[config.mk]
export PLATFORM = ihp-sg13g2
export DESIGN_NAME = instr_fetch_unit
export DESIGN_NICKNAME = d
export VERILOG_FILES = /design/src/rtl/instr_fetch_unit_pkg.sv /design/src/rtl/instr_fetch_unit_fetch_watchdog.sv /design/src/rtl/instr_fetch_unit.sv
export SDC_FILE = /design/constraint.sdc
export NUM_CORES = 1
export LEC_CHECK = 0
export ABC_AREA = 1
export BUFFER_PORTS_ARGS = -buffer_cell sg13g2_buf_2
export CORE_MARGIN = 20
export CORE_UTILIZATION = 31
export CTS_BUF_LIST = sg13g2_buf_8 sg13g2_buf_16
export DETAILED_ROUTE_END_ITERATION = 16
export GPL_TIMING_DRIVEN = 0
export PLACE_DENSITY = 0.56
export SETUP_SLACK_MARGIN = 0.15
export SLEW_MARGIN = 20
export SYNTH_ARGS = -nofsm -noshare
export SYNTH_HDL_FRONTEND = slang
export SYNTH_SLANG_ARGS = --single-unit
[constraint.sdc]
create_clock -name clk -period 1.2 [get_ports clk]
set_clock_uncertainty 0.05 [all_clocks]
set_input_delay 0.06 -clock clk [delete_from_list [all_inputs] [get_ports clk]]
set_output_delay 0.06 -clock clk [all_outputs]
set_load 0.1 [all_outputs]
[src/rtl/instr_fetch_unit_pkg.sv]
// Shared parameters for the fetch stage, the multicycle control FSM and decode.
// Holds the instruction word width and the NOP encoding used when a fetch is
// aborted by the optional watchdog (FETCH_WATCHDOG_EN).
package instr_fetch_unit_pkg;

  localparam int BYTE_WIDTH        = 8;
  localparam int INSTRUCTION_WIDTH = 16;

  // Encoding the control FSM treats as "do nothing"; substituted on an abort.
  localparam logic [INSTRUCTION_WIDTH-1:0] INSTR_NOP = 16'hF000;

endpackage

[src/rtl/instr_fetch_unit_fetch_watchdog.sv]
// Wait counter for the fetch stage watchdog. Only instantiated when
// FETCH_WATCHDOG_EN is defined. Counts cycles spent waiting on mem_ready in the
// current request state and flags the terminal cycle.
module fetch_watchdog #(
  parameter int TIMEOUT_CYCLES = 15
) (
  input  logic clk,
  input  logic reset,
  input  logic restart,   // FSM is changing state this cycle
  input  logic waiting,   // a request is outstanding and mem_ready=0
  output logic timeout
);

  localparam int CW = (TIMEOUT_CYCLES > 2) ? $clog2(TIMEOUT_CYCLES) : 1;
  localparam logic [CW-1:0] TERMINAL = CW'(TIMEOUT_CYCLES - 1);

  logic [CW-1:0] count_q, count_d;

  // Next count: restart wins so every new request state begins at zero.
  always_comb begin
    count_d = count_q;
    if (restart) begin
      count_d = '0;
    end else if (waiting) begin
      count_d = count_q + CW'(1);
    end
  end

  // A ready on the terminal cycle is not "waiting", so it beats the timeout.
  assign timeout = waiting && (count_q == TERMINAL);

  // Counter register.
  always_ff @(posedge clk) begin
    if (reset) begin
      count_q <= '0;
    end else begin
      count_q <= count_d;
    end
  end

endmodule

[src/rtl/instr_fetch_unit.sv]
// Byte-serial instruction fetch: reads the high byte at pc, then the low byte
// at pc+1, and presents the big-endian 16-bit word with a one-cycle valid.
// Optional stall watchdog: define FETCH_WATCHDOG_EN to abort stuck fetches
// with INSTR_NOP and a sticky fetch_error.
module instr_fetch_unit
  import instr_fetch_unit_pkg::*;
#(
  parameter int ADDR_WIDTH        = 16,
  parameter int INSTRUCTION_WIDTH = instr_fetch_unit_pkg::INSTRUCTION_WIDTH,
  parameter int TIMEOUT_CYCLES    = 15
) (
  input  logic                         clk,
  input  logic                         reset,
  input  logic                         fetch_start,
  input  logic [ADDR_WIDTH-1:0]        pc_in,
  input  logic [7:0]                   mem_rdata,
  input  logic                         mem_ready,
  output logic                         mem_req,
  output logic [ADDR_WIDTH-1:0]        mem_addr,
  output logic [INSTRUCTION_WIDTH-1:0] instruction,
  output logic                         instr_valid,
  output logic                         busy,
  output logic                         fetch_error
);

  localparam logic [1:0] IDLE   = 2'd0;
  localparam logic [1:0] REQ_HI = 2'd1;
  localparam logic [1:0] REQ_LO = 2'd2;

  // First byte read from memory lands in the upper half of the word.
  localparam bit BIG_ENDIAN = 1'b1;

  if (INSTRUCTION_WIDTH != 2 * BYTE_WIDTH || TIMEOUT_CYCLES < 2) begin : g_param_check
    $error("instr_fetch_unit: INSTRUCTION_WIDTH must be 16 and TIMEOUT_CYCLES >= 2");
  end

  logic [1:0]                   state_q, state_d;
  logic [ADDR_WIDTH-1:0]        pc_q, pc_d;
  logic [7:0]                   hi_q, hi_d;
  logic [INSTRUCTION_WIDTH-1:0] instr_q, instr_d;
  logic                         valid_q, valid_d;
  logic                         error_q, error_d;
  logic                         timeout;
  logic [INSTRUCTION_WIDTH-1:0] assembled;

  assign assembled = BIG_ENDIAN ? {hi_q, mem_rdata} : {mem_rdata, hi_q};

`ifdef FETCH_WATCHDOG_EN
  fetch_watchdog #(
    .TIMEOUT_CYCLES (TIMEOUT_CYCLES)
  ) u_fetch_watchdog (
    .clk     (clk),
    .reset   (reset),
    .restart (state_d != state_q),
    .waiting ((state_q != IDLE) && !mem_ready),
    .timeout (timeout)
  );
`else
  assign timeout = 1'b0;
`endif

  // Next-state and datapath decisions for the fetch FSM.
  always_comb begin
    // NOTE: every _d gets a default up front so no path leaves a value unassigned, which would infer a latch.
    state_d = state_q;
    pc_d    = pc_q;
    hi_d    = hi_q;
    instr_d = instr_q;
    valid_d = 1'b0;
    error_d = error_q;
    case (state_q)
      IDLE: begin
        if (fetch_start) begin
          pc_d    = pc_in;
          state_d = REQ_HI;
        end
      end
      REQ_HI: begin
        if (mem_ready) begin
          hi_d    = mem_rdata;
          state_d = REQ_LO;
        end else if (timeout) begin
          state_d = IDLE;
          instr_d = INSTR_NOP;
          valid_d = 1'b1;
          error_d = 1'b1;
        end
      end
      REQ_LO: begin
        if (mem_ready) begin
          instr_d = assembled;
          valid_d = 1'b1;
          state_d = IDLE;
        end else if (timeout) begin
          state_d = IDLE;
          instr_d = INSTR_NOP;
          valid_d = 1'b1;
          error_d = 1'b1;
        end
      end
      default: state_d = IDLE;
    endcase
  end

  // Memory-side outputs decoded from registered state only.
  always_comb begin
    busy     = (state_q == REQ_HI) || (state_q == REQ_LO);
    mem_req  = busy;
    mem_addr = (state_q == REQ_LO) ? pc_q + ADDR_WIDTH'(1) : pc_q;
  end

  // State registers with synchronous reset.
  always_ff @(posedge clk) begin
    // NOTE: non-blocking assignments so every flop samples the pre-edge value of every other flop.
    if (reset) begin
      state_q <= IDLE;
      pc_q    <= '0;
      hi_q    <= '0;
      instr_q <= '0;
      valid_q <= 1'b0;
      error_q <= 1'b0;
    end else begin
      state_q <= state_d;
      pc_q    <= pc_d;
      hi_q    <= hi_d;
      instr_q <= instr_d;
      valid_q <= valid_d;
      error_q <= error_d;
    end
  end

  assign instruction = instr_q;
  assign instr_valid = valid_q;
  assign fetch_error = error_q;

endmodule
# Word-level counts from Yosys, hierarchy flattened
# Cells that the tools add are included.
# totals
ff_bits	43
wordCells	26
# op_classes
add_sub_neg	1
eq_ne	5
muxes	7
bitwise_logic	1
reduce_logical	7
# ops
op	n
two-way mux 16 bit	2
adder 16 x 1 -> 16 bit, second input constant	1
two-way mux 2 bit	3
!= test 2 bit, second input constant	3
one-hot mux 2 bit (3 select lines)	1
AND reduction 2 bit	3
AND reduction 3 bit	1
equality test 2 x 1 -> 1 bit, second input constant	1
equality test 2 bit, second input constant	1
logical NOT 2 bit	1
OR reduction 2 bit	1
logical OR 1 bit	1
two-way mux 1 bit	1
NOT 1 bit	1

# Longest topological paths before layout
# Gate-level depths: netlist of the first run.
# logic_depth
depth_word	3
mapped_depth	8

# Worst setup path before layout of the first run
# No wires, ideal clock.
# synth_path
kind	register -> output
from	register state_q[1]
to	output mem_addr[7]
arrival_time_ns	1.563
t_required_ns	1.090
slack_ns	-0.473
path_stages_with_launch	7
n_path_buf	0
path_cell_list	dfrbpq_1 -> nand3_1 -> nor3_1 -> nand2_1 -> nor3_1 -> a21oi_1 -> a21oi_1
# synth_between
elab_chain_len	2
# synth_lines
item	line	rtl
start: declaration	instr_fetch_unit.sv:37	logic [1:0] state_q, state_d;
start signal: assignment	instr_fetch_unit.sv:123	state_q <= state_d;
equality test 2 bit	instr_fetch_unit.sv:109	mem_addr = (state_q == REQ_LO) ? pc_q + ADDR_WIDTH'(1) : pc_q;
two-way mux 16 bit	instr_fetch_unit.sv:109	
end: declaration	instr_fetch_unit.sv:19	output logic [ADDR_WIDTH-1:0] mem_addr,
# No other way between the ends.

# Worst setup path after layout of the first run
# layout_path
from	register state_q[0]
to	output mem_addr[6]
# The elaborated chain is that of the path after synthesis.

==> flow_summary.ini, run 1 <==
[run_status]
run_status = finished with violations
violations = setup timing

[sta]
worstMarginPinSlew_ns = 0.225
drv_slew = 0
hold_violations = 0
rsz0062_at_grt = true
min_period_over_period_pct = 119
fin_ws_ns = -0.223
period_needed_ns = 1.42
fmax_ghz = 0.703
drv_fanout = 0
max-slew-margin-rel_pct = 91.0
hold_ws_ns = 0.00949
finalSetupViolCount = 14

[worst_setup_path]
critPathSlowestCell = dfrbpq_2
crit_type = reg2out
worstReg2RegStart = state_q[0]
cp_cell_sequence = inv_4, nand3_1, buf_1, buf_2, nor3_2, nand2_2, nor3_2, buf_1, xnor2_1, buf_8
reg2regPathDepth = 10
cp_max_fo = 3
critPathBufInv = 5
path_delay_family = buffers and inverters
end_kind = primary output
crit_arrival_ns = 1.31
r2r_end = instruction[0]
r2r_slack_ns = 0.09
crit_path_max_incr_delay_ns = 0.19
start_kind = flip-flop
worstPathRequired_ns = 1.09

[grt]
antenna_found_initial = 0
grt_overflow = 0
grt_first_pass_wirelength_mm = 13.1
grt_pass1_vias = 1972
track_usage_pct = 5.51
grt_max_degree = 9

[cells_and_area]
layout.cells.non_filler = 393
antennaDiodeCount = 0
final_nets = 418
final_common_cell = buf_2
syn_to_final_growth_pct = 53.4
drive_above_1_share_pct = 29.3
final_cell_mix = 56 x buf_2, 46 x a21oi_1, 43 x buf_1, 43 x tiehi, 42 x o21ai_1

[worst_hold_path]
hold_path_startpoint = mem_rdata[3]
hold_path.class = in2reg
whs_endpoint = instruction[3]
min_delay_path_depth = 3

[placement]
dp_hpwl_mm = 6.76
dp.cells = 339
pre_cts_ws_ns = -0.373
io_buffers = 62
place_congestion = 0.515

[die]
dieArea_um2 = 22000
initial_utilization_pct = 32.9
core_area_um2 = 11000
tap_cells = 0
die-height_um = 148
fp-row-count = 27
num_io_pins = 64
die_w_um = 148

[clock_network]
cts_tree = built
cts_buffers = 9
clock_latency_ns = 0.17
path_clk_slew_ns = 0.03
htreeDepth = 3
ctsRootBufferMaster = buf_8
cts.sinks = 43
max-clock-path-buffers = 2

[pwr]
power_switching_w = 0.000821
power_w = 0.00365
pwr-share-comb_pct = 17.5
irDropWorstVdd_mv = 5.11
p_seq_share_pct = 56.7
p_leak_nw = 377
swShare_pct = 22.5
p_int_w = 0.00283
power_density_nw_per_um2 = 655
p_clk_share_pct = 25.9

[drt]
routed-via-count = 1893
post-route-drc-count = 0
viasPerCell = 4.82
drt_iter0_markers = 71
finalWirelength_mm = 8.78
ant_nets = 0
wl_per_cell_um = 22.3
dr.pass1.iters = 4

[logic_synthesis]
postSynthCellCount = 224
yosysWarningCount = 1
seq_area_frac_synth_pct = 58.0
synth_area_per_cell_um2 = 16.2
synth_area_um2 = 3630
synthDistinctLibCells = 20
synth-seq-cells = 43

[flow_run]
cap_violations = 0
## layout make-up
| cell class | instances | area [um^2] |
|---|---|---|
| tie | 44 | 319 |
| fill | 660 | 5450 |
| inverter | 35 | 196 |
| buffer | 14 | 129 |
| timing repair buffer | 113 | 1290 |
| multi-input combinational | 130 | 1280 |
| sequential | 43 | 2110 |
| clock buffer | 9 | 212 |
| clock inverter | 5 | 27.2 |
## per-layer routing
metal | wire (um) | track usage (%)
Metal4 | 94 | 0
Metal5 | 0 | 0
Metal3 | 3960 | 9.12
Metal2 | 4720 | 13.4
## sequential cells by signal, summed over array words and instances (netlist names)
register and flops:
pc_q 16, instr_valid 1, instruction 16, hi_q 8, state_q 2
## power by group through the flow
| stage | clock network (W) | registers (W) | logic, W |
|---|---|---|---|
| final | 0.000944 | 0.00207 | 0.000637 |
| after global routing | 0.00103 | 0.00207 | 0.000677 |
| after CTS | 0.000968 | 0.00207 | 0.000629 |
| after detailed placement | 0 | 0.00209 | 0.000518 |
| after global placement | 0 | 0.00208 | 0.000503 |
| after floorplan | 0 | 0.00212 | 0.000339 |
## worst max-delay path by stage
stage                from      endpoint  cells after the start
6_report       state_q[0]   mem_addr[6]                     10
5_1_grt        state_q[0]   mem_addr[6]                     10
4_1_cts        state_q[0]  mem_addr[13]                      9
3_5_place_dp   state_q[0]  mem_addr[14]                      8
3_3_place_gp   state_q[0]  mem_addr[14]                      8
2_1_floorplan  state_q[0]   mem_addr[7]                      7
## Yosys cell counts, drive strengths merged
cell | number | area share, %
a21oi | 47 | 12
dfrbpq | 43 | 58
o21ai | 42 | 10
inv | 35 | 5.4
buf | 14 | 2.8
nand2 | 7 | 1.4
xnor2 | 7 | 2.8
nand3 | 6 | 1.5
nor2 | 6 | 1.2
nor2b | 6 | 1.6
nor3 | 4 | 1.2
nand2b | 2 | 0.50
a22oi | 1 | 0.30
nand3b | 1 | 0.35
nand4 | 1 | 0.30
tiehi | 1 | 0.20
tielo | 1 | 0.20
## tightest hold or removal path: stages
cell and delay (ns):
buf_2 0.06, inv_1 0.03, a21oi_1 0.05
## what timing repair did
action / in CTS / in global routing
pin swaps: 9 / 10
endpoints found under the hold margin: 3 / 0
setup buffers: 27 / 12
hold buffers: 1 / 0
resized for setup: 63 / 14
setup endpoints to repair: 41 / 52
## cell families after synthesis
logic type / count (synthesis) / synth area share [%]
AOI/OAI and AO/OA: 90 / 22.5
buffers and inverters: 49 / 8.20
DFF: 43 / 58.0
and+or+nand+nor: 33 / 8.05
xor gates and xnor gates: 7 / 2.80
other: 2 / 0.400
## stage by stage
stage	util, %	instance area [um^2]	TNS, ns
floorplan	-	3970	-3.39
CTS	49.3	5430	-1.99
global route	50.5	5570	-3.39
global placement	41.1	4530	-2.35
detailed placement	41.8	4610	-3.65
finish	50.5	5570	-2.12
Note: power is estimated with default switching activity, not from simulation.
==> inputs of run 2 (changes only) <==
ABC_AREA = default   (was 1)
SYNTH_HIERARCHICAL = 1   (was default)
==> flow_summary.ini, run 2 <==
[run_status]
run_status = finished with violations
violations = setup timing

[sta]
hold_ws_ns = 0.00909
drv_slew = 0
min_period_over_period_pct = 109
finalSetupViolCount = 19
drv_fanout = 0
max-slew-margin-rel_pct = 88.4
fin_ws_ns = -0.114
rsz0062_at_grt = true
fmax_ghz = 0.761
hold_violations = 0
worstMarginPinSlew_ns = 0.292
period_needed_ns = 1.31

[die]
die_w_um = 150
num_io_pins = 64
dieArea_um2 = 22500
fp-row-count = 28
core_area_um2 = 11600
die-height_um = 150
initial_utilization_pct = 32.3
tap_cells = 0

[worst_setup_path]
worstPathRequired_ns = 1.09
cp_cell_sequence = nor2b_2, buf_2, buf_8, and3_2, nand4_1, xnor2_1, buf_8
crit_arrival_ns = 1.20
start_kind = flip-flop
path_delay_family = simple AND/OR/NAND/NOR gates
crit_top_cell = buf_8
cp_max_fo = 3
crit_type = reg2out
crit_path_max_incr_delay_ns = 0.18
critPathSlowestCell = dfrbpq_2
critPathBufInv = 3
end_kind = primary output

[drt]
routed-via-count = 1857
drt_iter0_markers = 63
ant_nets = 0
wl_metal2_mm = 4.96
wl_metal3_mm = 3.86
routed.top_layer = Metal4
post-route-drc-count = 0
dr.pass1.iters = 4
viasPerCell = 4.81
wl_per_cell_um = 22.9
wl_metal4_um = 42
finalWirelength_mm = 8.85

[clock_network]
max-clock-path-buffers = 2
clock_latency_ns = 0.17
cts_buffers = 9
cts.sinks = 43
path_clk_slew_ns = 0.03
cts_tree = built
htreeDepth = 3
ctsRootBufferMaster = buf_8

[logic_synthesis]
synth_most_common_cell = nand2_1
synth_top_cells_by_count = 87 x nand2_1, 43 x dfrbpq_1, 41 x a21oi_1
postSynthCellCount = 230
synth-seq-cells = 43
yosysTopAreaCellShare_pct = 56.0
seq_area_frac_synth_pct = 56.0
synth_top_area_cell = dfrbpq_1
ys.flop_type = dfrbpq_1
yosysWarningCount = 3
synthDistinctLibCells = 20
yosys-top-cells-area = dfrbpq_1 56%, nand2_1 17%, a21oi_1 9.9%, xnor2_1 5.0%, buf_1 1.9%
synth_area_um2 = 3760
synth_area_per_cell_um2 = 16.3

[placement]
place_congestion = 0.491
place_area_um2 = 4720
dp_hpwl_mm = 6.43
io_buffers = 61

[cells_and_area]
antennaDiodeCount = 0
final_common_cell = nand2_1
final_nets = 409
final_cell_mix = 56 x nand2_1, 52 x buf_2, 43 x tiehi
drive_above_1_share_pct = 42.0
syn_to_final_growth_pct = 61.5
stdcell_area_um2 = 6070

[pwr]
power_density_nw_per_um2 = 587
irDropWorstVdd_mv = 7.88
p_leak_nw = 396

[flow_run]
cap_violations = 0

[grt]
grt_max_degree = 9
grt_pass1_vias = 1978
track_usage_pct = 5.44
grt_first_pass_wirelength_mm = 13.2
antenna_found_initial = 0
grt_overflow = 0

[worst_hold_path]
hold_path.class = in2reg
-- run 2: final timing paths --
path,start,end,slack (ns),depth (start not counted)
worst max-delay path,state_q[1],mem_addr[15],-0.11,7
worst min-delay path,pc_in[11],pc_q[11],0.009,3
worst max register to register,state_q[1],instruction[12],-0.02,11
worst min register to register,hi_q[0],instruction[8],0.24,2
-- run 2: area by class of cell --
class	instances	area [um^2]
clock buffer	9	212
multi-input combinational	171	1760
timing repair buffer	98	1380
fill	679	5560
tie	44	319
buffer	14	245
sequential	43	2120
clock inverter	7	38.1
-- run 2: worst reg2reg max path: stages (launching register included) --
cell and delay [ns]:
dfrbpq_2 0.18, nor2b_2 0.11, buf_2 0.09, buf_8 0.07
buf_2 0.07, buf_8 0.07, and2_1 0.10, buf_8 0.09
buf_16 0.07, buf_16 0.07, nand2_2 0.05, a21oi_2 0.06
-- run 2: stage by stage --
stage	utilization, %	TNS [ns]	total power, W	cells	setup WS [ns]
detailed placement	40.5	-3.54	0.00245	343	-0.279
floorplan	-	-3.14	0.00234	272	-0.295
CTS	49.0	-0.893	0.00352	375	-0.122
global placement	39.9	-0.651	0.00244	333	-0.0555
global route	52.2	-2.50	0.00368	386	-0.216
finish	52.2	-1.06	0.00357	386	-0.114
-- run 2: cell families after synthesis --
family | after synthesis | synth area share [%]
AOI/OAI and AO/OA | 41 | 9.89
other | 2 | 0.386
buffers and inverters | 14 | 3.28
xor gates and xnor gates | 17 | 6.56
DFF | 43 | 56.0
and+or+nand+nor | 113 | 23.8
-- run 2: report_power, final --
group | total, W | switching [W] | internal [W]
Sequential | 0.00204 | 0.0000247 | 0.00201
Clock | 0.000957 | 0.000388 | 0.000569
Combinational | 0.000572 | 0.000334 | 0.000237
Total | 0.00357 | 0.000747 | 0.00282
-- run 2: repair_timing --
action / 4_1_cts / 5_1_grt
hold buffers: 1 / 1
cloned: 0 / 0
endpoints found under the hold margin: 1 / 1
endpoints found under the setup margin: 46 / 43
setup buffers: 15 / 10
pin swaps: 26 / 30
resized for setup: 97 / 45
-- run 2: layer usage --
metal | vias to the layer above | track usage [%]
Metal5 | - | 0
Metal4 | 0 | 0
Metal3 | 12 | 8.55
Metal2 | 796 | 13.8
Metal1 | 1049 | -
==> inputs of run 3 (changes only) <==
SETUP_SLACK_MARGIN = 0.5   (was 0.15)
SKIP_CTS_REPAIR_TIMING = 1   (was default)
==> flow_summary.ini, run 3 (synthesized netlist as in run 2, its figures left out) <==
[grt]
track_usage_pct = 5.03
grt_first_pass_wirelength_mm = 12.2
grt_overflow = 0
antenna_found_initial = 0
grt_max_degree = 9
grt_pass1_vias = 1844

[drt]
finalWirelength_mm = 8.44
wl_per_cell_um = 22.0
wl_metal4_um = 50
routed-via-count = 1816
post-route-drc-count = 0
wl_metal3_mm = 3.67
routed.top_layer = Metal4
viasPerCell = 4.74
wl_metal2_mm = 4.72
drt_iter0_markers = 93
dr.pass1.iters = 4
ant_nets = 0

[sta]
drv_slew = 0
max-slew-margin-rel_pct = 91.5
min_period_over_period_pct = 114
period_needed_ns = 1.37
drv_fanout = 0
worstMarginPinSlew_ns = 0.214
rsz0062_at_grt = true
fin_ws_ns = -0.169
hold_violations = 0
fmax_ghz = 0.731
finalSetupViolCount = 12

[placement]
dp_hpwl_mm = 6.38
place_area_um2 = 4830
place_congestion = 0.502
io_buffers = 61
dp.cells = 343
pre_cts_ws_ns = -0.251

[die]
initial_utilization_pct = 32.3
core_area_um2 = 11600
die-height_um = 150
num_io_pins = 64
dieArea_um2 = 22500
fp-row-count = 28
tap_cells = 0
die_w_um = 150

[worst_setup_path]
crit_type = reg2out
end_kind = primary output
reg2regPathDepth = 8
crit_arrival_ns = 1.26
startpoint = state_q[1]
r2r_slack_ns = 0.03
cp_max_fo = 8
r2r_end = instruction[12]
worstReg2RegStart = state_q[1]
worstPathRequired_ns = 1.09
start_kind = flip-flop

[worst_hold_path]
hold_path_startpoint = pc_in[12]
hold_path.class = in2reg
whs_endpoint = pc_q[12]
min_delay_path_depth = 3

[clock_network]
cts_buffers = 9
path_clk_slew_ns = 0.03
clock_latency_ns = 0.17
ctsRootBufferMaster = buf_8
max-clock-path-buffers = 2
cts_tree = built
cts.sinks = 43
htreeDepth = 3

[cells_and_area]
layout.cells.non_filler = 383
final_cell_mix = 76 x nand2_1, 43 x tiehi, 41 x a21oi_1
fin_util_pct = 49.1
final_nets = 406
drive_above_1_share_pct = 29.5
syn_to_final_growth_pct = 52.1
antennaDiodeCount = 0
final_common_cell = nand2_1
stdcell_area_um2 = 5720

[pwr]
p_leak_nw = 402
power_w = 0.00351
power_density_nw_per_um2 = 613
irDropWorstVdd_mv = 5.57

[flow_run]
cap_violations = 0

[run_status]
run_status = finished with violations
violations = setup timing
[run 3: critical path, cell delays in order, from the launching register on]
cell and delay [ns]:
dfrbpq_2 0.19, nor2b_2 0.14, and4_1 0.21, buf_8 0.10
buf_16 0.07, nand3_1 0.10, xnor2_1 0.14, buf_8 0.14
[run 3: worst max-delay path by stage]
stage / cells past startpoint / to / slack (ns)
final: 7 / mem_addr[10] / -0.17
after global routing: 7 / mem_addr[10] / -0.24
after CTS: 7 / mem_addr[7] / -0.45
after detailed placement: 7 / mem_addr[7] / -0.25
after global placement: 6 / mem_addr[7] / -0.05
after floorplan: 5 / mem_addr[11] / -0.29
[run 3: metrics by stage]
stage	setup TNS (ns)	hold WS, ns
after floorplan	-3.14	0.113
after global placement	-0.588	0.182
after detailed placement	-3.01	0.186
after CTS	-5.50	-0.00473
after global routing	-2.52	0.00186
final	-1.42	0.00294
[run 3: power breakdown]
part | switching [W] | internal, W | total [W]
logic | 0.000312 | 0.000194 | 0.000506
registers | 0.0000243 | 0.00201 | 0.00204
clock network | 0.000395 | 0.000569 | 0.000964
total | 0.000731 | 0.00277 | 0.00351
[run 3: routing by layer]
metal,up-vias,track usage [%]
Metal5,-,0
Metal3,8,8.23
Metal2,769,12.4
Metal1,1039,-
Metal4,0,0
[run 3: layout make-up]
class                   instances  area, um^2
fillers                       728        5920
plain buffers                  14         225
clock buffers                   9         212
multi-input cells             171        1570
flip-flops and latches         43        2120
repair buffers                 95        1230
clock inverters                 7        38.1
tie cells                      44         319
